[src/rtl/timer_bank.sv]
// rtl/timer_bank.sv - multi-channel down-counting timer bank with sticky expiry flags
module timer_bank #(
   parameter int DATA_WIDTH = 16,
   parameter int NUM_CH     = 4,
   parameter int CH_BITS    = 2
) (
   input  logic                         clk,
   input  logic                         reset,
   input  logic [DATA_WIDTH-1:0]        DATA,
   input  logic                         timer_in,
   input  logic [CH_BITS-1:0]           ch_select,
   input  logic                         auto_reload,
   input  logic                         count_en,
   input  logic                         ack,
   input  logic [CH_BITS-1:0]           ack_select,
   output logic [NUM_CH*DATA_WIDTH-1:0] REG_OUT_TIMER,
   output logic [NUM_CH-1:0]            timeout,
   output logic [NUM_CH-1:0]            overrun,
   output logic                         irq
);

   typedef enum logic [1:0] {
      ST_IDLE    = 2'd0,
      ST_RUN     = 2'd1,
      ST_EXPIRED = 2'd2
   } state_e;

   localparam logic [DATA_WIDTH-1:0] CNT_ONE = {{(DATA_WIDTH-1){1'b0}}, 1'b1};

   logic [DATA_WIDTH-1:0] cnt_q    [NUM_CH];
   logic [DATA_WIDTH-1:0] cnt_d    [NUM_CH];
   logic [DATA_WIDTH-1:0] reload_q [NUM_CH];
   logic [DATA_WIDTH-1:0] reload_d [NUM_CH];
   state_e                state_q  [NUM_CH];
   state_e                state_d  [NUM_CH];
   logic [NUM_CH-1:0]     mode_q,    mode_d;
   logic [NUM_CH-1:0]     timeout_q, timeout_d;
   logic [NUM_CH-1:0]     overrun_q, overrun_d;
   logic [NUM_CH-1:0]     load_sel;
   logic [NUM_CH-1:0]     ack_sel;

   // Decode the strobes into one-hot per-channel hits; out-of-range selects hit nothing
   always_comb begin
      load_sel = '0;
      ack_sel  = '0;
      for (int i = 0; i < NUM_CH; i++) begin
         load_sel[i] = timer_in && (ch_select == CH_BITS'(i));
         ack_sel[i]  = ack && (ack_select == CH_BITS'(i));
      end
   end

   // Per-channel next state: load dominates, then expiry over ack, then plain decrement
   always_comb begin
      cnt_d     = cnt_q;
      reload_d  = reload_q;
      state_d   = state_q;
      mode_d    = mode_q;
      timeout_d = timeout_q;
      overrun_d = overrun_q;
      for (int i = 0; i < NUM_CH; i++) begin
         if (load_sel[i]) begin
            cnt_d[i]     = DATA;
            reload_d[i]  = DATA;
            mode_d[i]    = auto_reload;
            timeout_d[i] = 1'b0;
            overrun_d[i] = 1'b0;
            state_d[i]   = (DATA != '0) ? ST_RUN : ST_IDLE;
         end else begin
            if (ack_sel[i]) begin
               timeout_d[i] = 1'b0;
               overrun_d[i] = 1'b0;
            end
            if (count_en && (state_q[i] == ST_RUN)) begin
               if (cnt_q[i] > CNT_ONE) begin
                  cnt_d[i] = cnt_q[i] - CNT_ONE;
               end else if (cnt_q[i] == CNT_ONE) begin
                  // An ack on the expiry edge keeps the new timeout but suppresses overrun
                  timeout_d[i] = 1'b1;
                  overrun_d[i] = !ack_sel[i] && (overrun_q[i] || timeout_q[i]);
                  if (mode_q[i]) begin
                     cnt_d[i] = reload_q[i];
                  end else begin
                     cnt_d[i]   = '0;
                     state_d[i] = ST_EXPIRED;
                  end
               end
            end
         end
      end
   end

   // State register with asynchronous clear of every channel
   always_ff @(posedge clk or posedge reset) begin
      if (reset) begin
         for (int i = 0; i < NUM_CH; i++) begin
            cnt_q[i]    <= '0;
            reload_q[i] <= '0;
            state_q[i]  <= ST_IDLE;
         end
         mode_q    <= '0;
         timeout_q <= '0;
         overrun_q <= '0;
      end else begin
         cnt_q     <= cnt_d;
         reload_q  <= reload_d;
         state_q   <= state_d;
         mode_q    <= mode_d;
         timeout_q <= timeout_d;
         overrun_q <= overrun_d;
      end
   end

   // Pack the per-channel counts onto the flat output bus
   always_comb begin
      REG_OUT_TIMER = '0;
      for (int i = 0; i < NUM_CH; i++) begin
         REG_OUT_TIMER[i*DATA_WIDTH +: DATA_WIDTH] = cnt_q[i];
      end
   end

   assign timeout = timeout_q;
   assign overrun = overrun_q;
   assign irq     = |timeout_q;

endmodule

[config.mk]
export PLATFORM = ihp-sg13g2
export DESIGN_NAME = timer_bank
export DESIGN_NICKNAME = d
export VERILOG_FILES = /design/src/rtl/timer_bank.sv
export SDC_FILE = /design/constraint.sdc
export NUM_CORES = 1
export LEC_CHECK = 0
export BUFFER_PORTS_ARGS = -buffer_cell sg13g2_buf_1
export CAP_MARGIN = 20
export CORE_MARGIN = 20
export CORE_UTILIZATION = 50
export CTS_CLUSTER_DIAMETER = 40
export DETAILED_ROUTE_END_ITERATION = 10
export PLACE_DENSITY = 0.71
export SLEW_MARGIN = 20
export SYNTH_ARGS = -nofsm -noshare
export SYNTH_HDL_FRONTEND = slang
export SYNTH_SLANG_ARGS = --single-unit
[constraint.sdc]
create_clock -name clk -period 6.8 [get_ports clk]
set_input_delay 0.34 -clock clk [delete_from_list [all_inputs] [get_ports clk]]
set_output_delay 0.34 -clock clk [all_outputs]
set_load 0.02 [all_outputs]
==> results.yml, run 1 <==
worst_setup_path:
  cp-start-kind: "flop"
  required_ns: 7.06
  end_kind: "flop"
  critPathKind: "flop to flop"
  path_max_fanout: 8
  arrival_ns: 2.58
synthesis:
  synth.distinct_cells: 33
  synth_top_area_share: 0.477
  synth.area.top_cells: "dfrbpq_1 48%, o21ai_1 8.7%, nand2_1 5.2%"
  synth_ff_type: "dfrbpq_1"
  avgSynthCellArea_um2: 15.6
  synth_cells: 972
  ys_seq_elements: 148
  netlist_area_um2: 15200
  synth-seq-area-share: 0.477
  yosysWarnings: 1
  synth_area_leader_cell: "dfrbpq_1"
  synth_nets: 998
clock_tree:
  cts_max_path_buffers: 3
  numCtsBuffers: 49
  cts_setup_buffers: 0
  path_clk_slew_ns: 0.03
  cts.sinks: 148
  ctsHtreeMaxLevel: 5
  cts_resized: 0
  cts_tree: "done"
  cts_root_buffer: "buf_8"
  clk_latency_ns: 0.39
  holdBufCountCts: 0
global_routing:
  grt_pass1_wl_mm: 54.7
  grt_pass1_vias: 7742
  antenna_found_initial: 0
  grt_overflow: 0
  grt_usage: 0.104
  grt_start_max_net_pins: 17
place:
  place.gp.congestion: 0.511
  pre_cts_slack_ns: 4.57
  hpwlAfterDp_mm: 26.5
  dp.cells: 1076
  numPortBuffers: 98
timing:
  finalHoldViolations: 0
  finalSetupTns_ns: 0
  finClkSkew_ns: 0.0309
  maxSlewViolCount: 0
  fin_crit_ns: 2.33
  worst_slack_ns: 4.47
  max_freq_mhz: 430
  finalCritPeriodShare: 0.342
  drv_fanout: 1
  worst_slew_pin_slew_ns: 0.749
  slew_headroom: 0.701
  setup_viol: 0
  grt_setup_unrepaired: "no"
floorplan:
  n_tap_cell: 0
  die_h_um: 214
  pin_count: 99
  coreArea_um2: 29600
  dieArea_um2: 45900
  die_w_um: 214
  rows: 45
  start_util: 0.514
detailed_routing:
  drtIter0Drc: 673
  drt-total-wl_mm: 35.5
  vias: 7842
  vias_per_cell: 6.90
  drt_first_pass_iters: 5
  drtAntennaViolNets: 0
  post-route-drc-count: 0
  post_drt_wl_per_cell_um: 31.2
finish:
  diodes: 0
  instances_no_fill: 1137
  area_growth_pct: 14.3
  final_nets: 1153
  drive_above_1_share: 0.0528
power_and_ir_drop:
  total_power_uw: 3090
  power_density_nw_per_um2: 178
  leakagePower_uw: 0.857
  ir_drop_mv: 3.80
outcome:
  status: "finished with violations"
  violations: "fanout limit"
job:
  maxCapViolCount: 0
worst_hold_path:
  min_path_type: "input pin to asynchronous set/reset pin"
## through the flow
stage	hold WS [ns]	cell area [µm²]	util
after floorplan	0.261	15200	-
after global placement	0.272	15800	0.534
after detailed placement	0.278	15800	0.534
after CTS	0.141	17400	0.587
after global routing	0.0736	17400	0.587
final	0.148	17400	0.587
## kinds of logic (layout without fill, tap and decap cells)
group / after synthesis / after routing / share of synthesized area
AND/OR/NAND/NOR: 345 / 345 / 0.207
XOR/XNOR: 15 / 15 / 0.0143
AO/OA/AOI/OAI: 281 / 281 / 0.185
multiplexers: 36 / 36 / 0.0430
flip-flops: 148 / 148 / 0.477
buffers and inverters: 147 / 312 / 0.0737
## Yosys cell counts, drive strengths merged, types with 25 or more instances
cell / number
buf: 92
nor2: 44
inv: 55
nand2: 109
mux2: 36
o21ai: 146
dfrbpq: 148
a22oi: 36
nand3: 36
a21o: 25
nor3: 36
a21oi: 56
## path summary, 6_finish.rpt
path                              startpoint           endpoint  slack (ns)  depth (start not counted)
max in group asynchronous              reset         state_q[4]        5.20                          8
min                                    reset       reload_q[25]        0.15                          2
min reg2reg                     reload_q[19]       reload_q[19]        0.28                          2
max                        REG_OUT_TIMER[20]  REG_OUT_TIMER[23]        4.47                          8
max reg2reg                REG_OUT_TIMER[20]  REG_OUT_TIMER[23]        4.47                          8
min in group clk                     DATA[8]       reload_q[24]        0.22                          3
## power by group
group          internal (µW)  switching, µW
sequential              1410            139
clock                    703            320
combinational            204            315
## cell usage in the layout, fill, tap and decap left out, types with 7 or more instances in the layout
master    count
nand2b_1     10
nor2_1       42
xnor2_1      11
or3_1         7
a221oi_1     18
inv_1        67
buf_1       196
dfrbpq_1    148
nand3_1      36
nand4_1      17
a22oi_1      36
and3_1       19
o21ai_1     146
nor2b_1      10
nor4_1       12
or2_1         9
mux2_1       36
nor3_1       33
buf_16       16
and2_1       22
a21oi_1      55
nand2_1     109
a21o_1       25
buf_8        33
## registers in the layout (all words and copies together), names as in the netlist
register       flops
timeout            4
reload_q          64
REG_OUT_TIMER     64
state_q            8
overrun            4
mode_q             4
## area by class of cell
| type | count | area [µm²] |
|---|---|---|
| clock buffer | 49 | 1500 |
| inverter | 55 | 299 |
| multi-input combinational | 677 | 6820 |
| clock inverter | 12 | 65.3 |
| timing repair buffer | 196 | 1420 |
| sequential | 148 | 7250 |
| fill | 1620 | 12200 |
## critical path: stages (launching register included)
cell and delay [ns]:
dfrbpq_1 0.22, nor3_1 0.28, nand4_1 0.15, nor4_1 0.61, buf_1 0.27, buf_1 0.23
mux2_1 0.22, o21ai_1 0.11, mux2_1 0.12
## routing by layer
layer	up-vias	wire length [µm]	global-route usage
Metal1	3857	-	-
Metal2	3720	17600	0.253
Metal3	261	16500	0.171
Metal4	4	1380	0.00165
Metal5	-	48	0
(Power assumes the default switching activity.)
==> run 2, diff against run 1 <==
- clock period: 6.8 -> 2.35 ns (I/O delays scaled with it)
==> run 2 against run 1 <==
Against the previous run: the run still ends with fanout limit unresolved; power grew to 2.9 times the previous value; hold slack got worse by 0.15 ns; sequential power grew to 2.9 times the previous value; via count shrank 1.4%; die area is the same; first-iteration DRC count decreased by 18%; critical path depth down 1; final cell count about the same; sequential share of layout area is 0.070 points lower; setup slack lost 3.9 ns; sequential cell count is the same.
==> results.yml, run 2 (synthesis results as in run 1) <==
timing:
  finalCritPeriodShare: 0.740
  finClkSkew_ns: 0.00548
  fin_crit_ns: 1.74
  whs_ns: 0.00236
  max_freq_mhz: 575
  drv_fanout: 1
  finalSetupTns_ns: 0
  grt_setup_unrepaired: "no"
  worst_slack_ns: 0.611
  finalHoldViolations: 0
  maxSlewViolCount: 0
  slew_headroom: 0.837
  worst_slew_pin_slew_ns: 0.409
  setup_viol: 0
outcome:
  status: "finished with violations"
  violations: "fanout limit"
clock_tree:
  ctsHtreeMaxLevel: 5
  cts.sinks: 148
  clk_latency_ns: 0.37
  cts_root_buffer: "buf_8"
  cts_max_path_buffers: 3
  cts_resized: 0
  path_clk_slew_ns: 0.02
  holdBufCountCts: 0
  cts_tree: "done"
  cts_setup_buffers: 0
  numCtsBuffers: 49
floorplan:
  coreArea_um2: 29600
  die_h_um: 214
  rows: 45
  n_tap_cell: 0
  start_util: 0.514
  die_w_um: 214
  dieArea_um2: 45900
  pin_count: 99
global_routing:
  grt_usage: 0.102
  grt_start_max_net_pins: 17
  grt_pass1_wl_mm: 53.5
  grt_pass1_vias: 7710
  antenna_found_initial: 0
  grt_overflow: 0
power_and_ir_drop:
  power_density_nw_per_um2: 513
  total_power_uw: 8920
  leakagePower_uw: 0.858
  ir_drop_mv: 5.14
finish:
  diodes: 0
  multi_input_area_um2: 6820
  fill_cells: 1604
  final_nets: 1154
  layout_commonest_cell: "buf_1"
  layout_common_cells: "194 x buf_1, 148 x dfrbpq_1, 146 x o21ai_1"
  area_growth_pct: 14.5
  drive_above_1_share: 0.0562
  final_area_um2: 17400
  ff_latch_area_um2: 7250
detailed_routing:
  drt_first_pass_iters: 4
  post-route-drc-count: 0
  drt-total-wl_mm: 35.2
  vias_per_cell: 6.80
  drtAntennaViolNets: 0
  drtIter0Drc: 555
  post_drt_wl_per_cell_um: 31.0
  vias: 7734
worst_setup_path:
  startpoint: "REG_OUT_TIMER[20]"
  cp-start-kind: "flop"
  end_kind: "flop"
  critPathKind: "flop to flop"
  arrival_ns: 1.99
  path_max_fanout: 7
  endpoint: "REG_OUT_TIMER[22]"
  r2r_cells: 7
  rr_endpoint: "REG_OUT_TIMER[22]"
  required_ns: 2.60
  regToRegSetupSlack_ns: 0.61
  r2r_start: "REG_OUT_TIMER[20]"
place:
  place.gp.congestion: 0.502
  numPortBuffers: 98
  placed_cell_area_um2: 15800
  hpwlAfterDp_mm: 26.0
  pre_cts_slack_ns: 0.656
job:
  maxCapViolCount: 0
worst_hold_path:
  min_path_type: "input pin to flop"
-- run 2: changes by cell type in the layout (fill, tap and decap cells not counted) --
cell | before | now
buf_1 | 196 | 194
buf_2 | 0 | 2
buf_8 | 33 | 34
inv_1 | 67 | 66
inv_2 | 0 | 1
-- run 2: layout make-up --
class                      instances  area share
sequential                       148       0.417
timing repair buffer             197      0.0834
clock inverter                    12     0.00376
multi-input combinational        677       0.392
clock buffer                      49      0.0865
inverter                          55      0.0173
-- run 2: how the worst min path moves through the flow --
stage | from | endpoint | slack [ns] | cells after the start
after detailed placement | reload_q[35] | reload_q[35] | 0.28 | 2
after global routing | DATA[3] | REG_OUT_TIMER[51] | 0.0006 | 2
final | DATA[8] | reload_q[24] | 0.002 | 3
after floorplan | ack_select[0] | overrun[1] | 0.20 | 1
after CTS | DATA[8] | reload_q[24] | 0.003 | 3
after global placement | reload_q[56] | reload_q[56] | 0.27 | 2
-- run 2: report_power, final --
| group | switching (µW) | internal [µW] |
|---|---|---|
| registers | 397 | 4080 |
| logic | 898 | 593 |
| clock network | 915 | 2030 |
| total | 2210 | 6710 |
-- run 2: per-layer routing --
metal	GRT usage	vias up	wire length [µm]
Metal1	-	3844	-
Metal2	0.255	3623	17700
Metal3	0.162	256	15700
Metal4	0.00292	11	1720
Metal5	0	-	87
-- run 2: worst max-delay path: stages, from the launching register on --
cell,delay [ns]
dfrbpq_1,0.22
nor3_1,0.24
nand4_1,0.14
nor4_1,0.34
buf_1,0.27
mux2_1,0.21
o21ai_1,0.08
mux2_1,0.12
-- run 2: stage by stage --
| step | cells | util |
|---|---|---|
| final | 1138 | 0.588 |
| after global routing | 1138 | 0.588 |
| after CTS | 1138 | 0.588 |
| after detailed placement | 1077 | 0.535 |
| after global placement | 1077 | 0.535 |
| after floorplan | 972 | - |
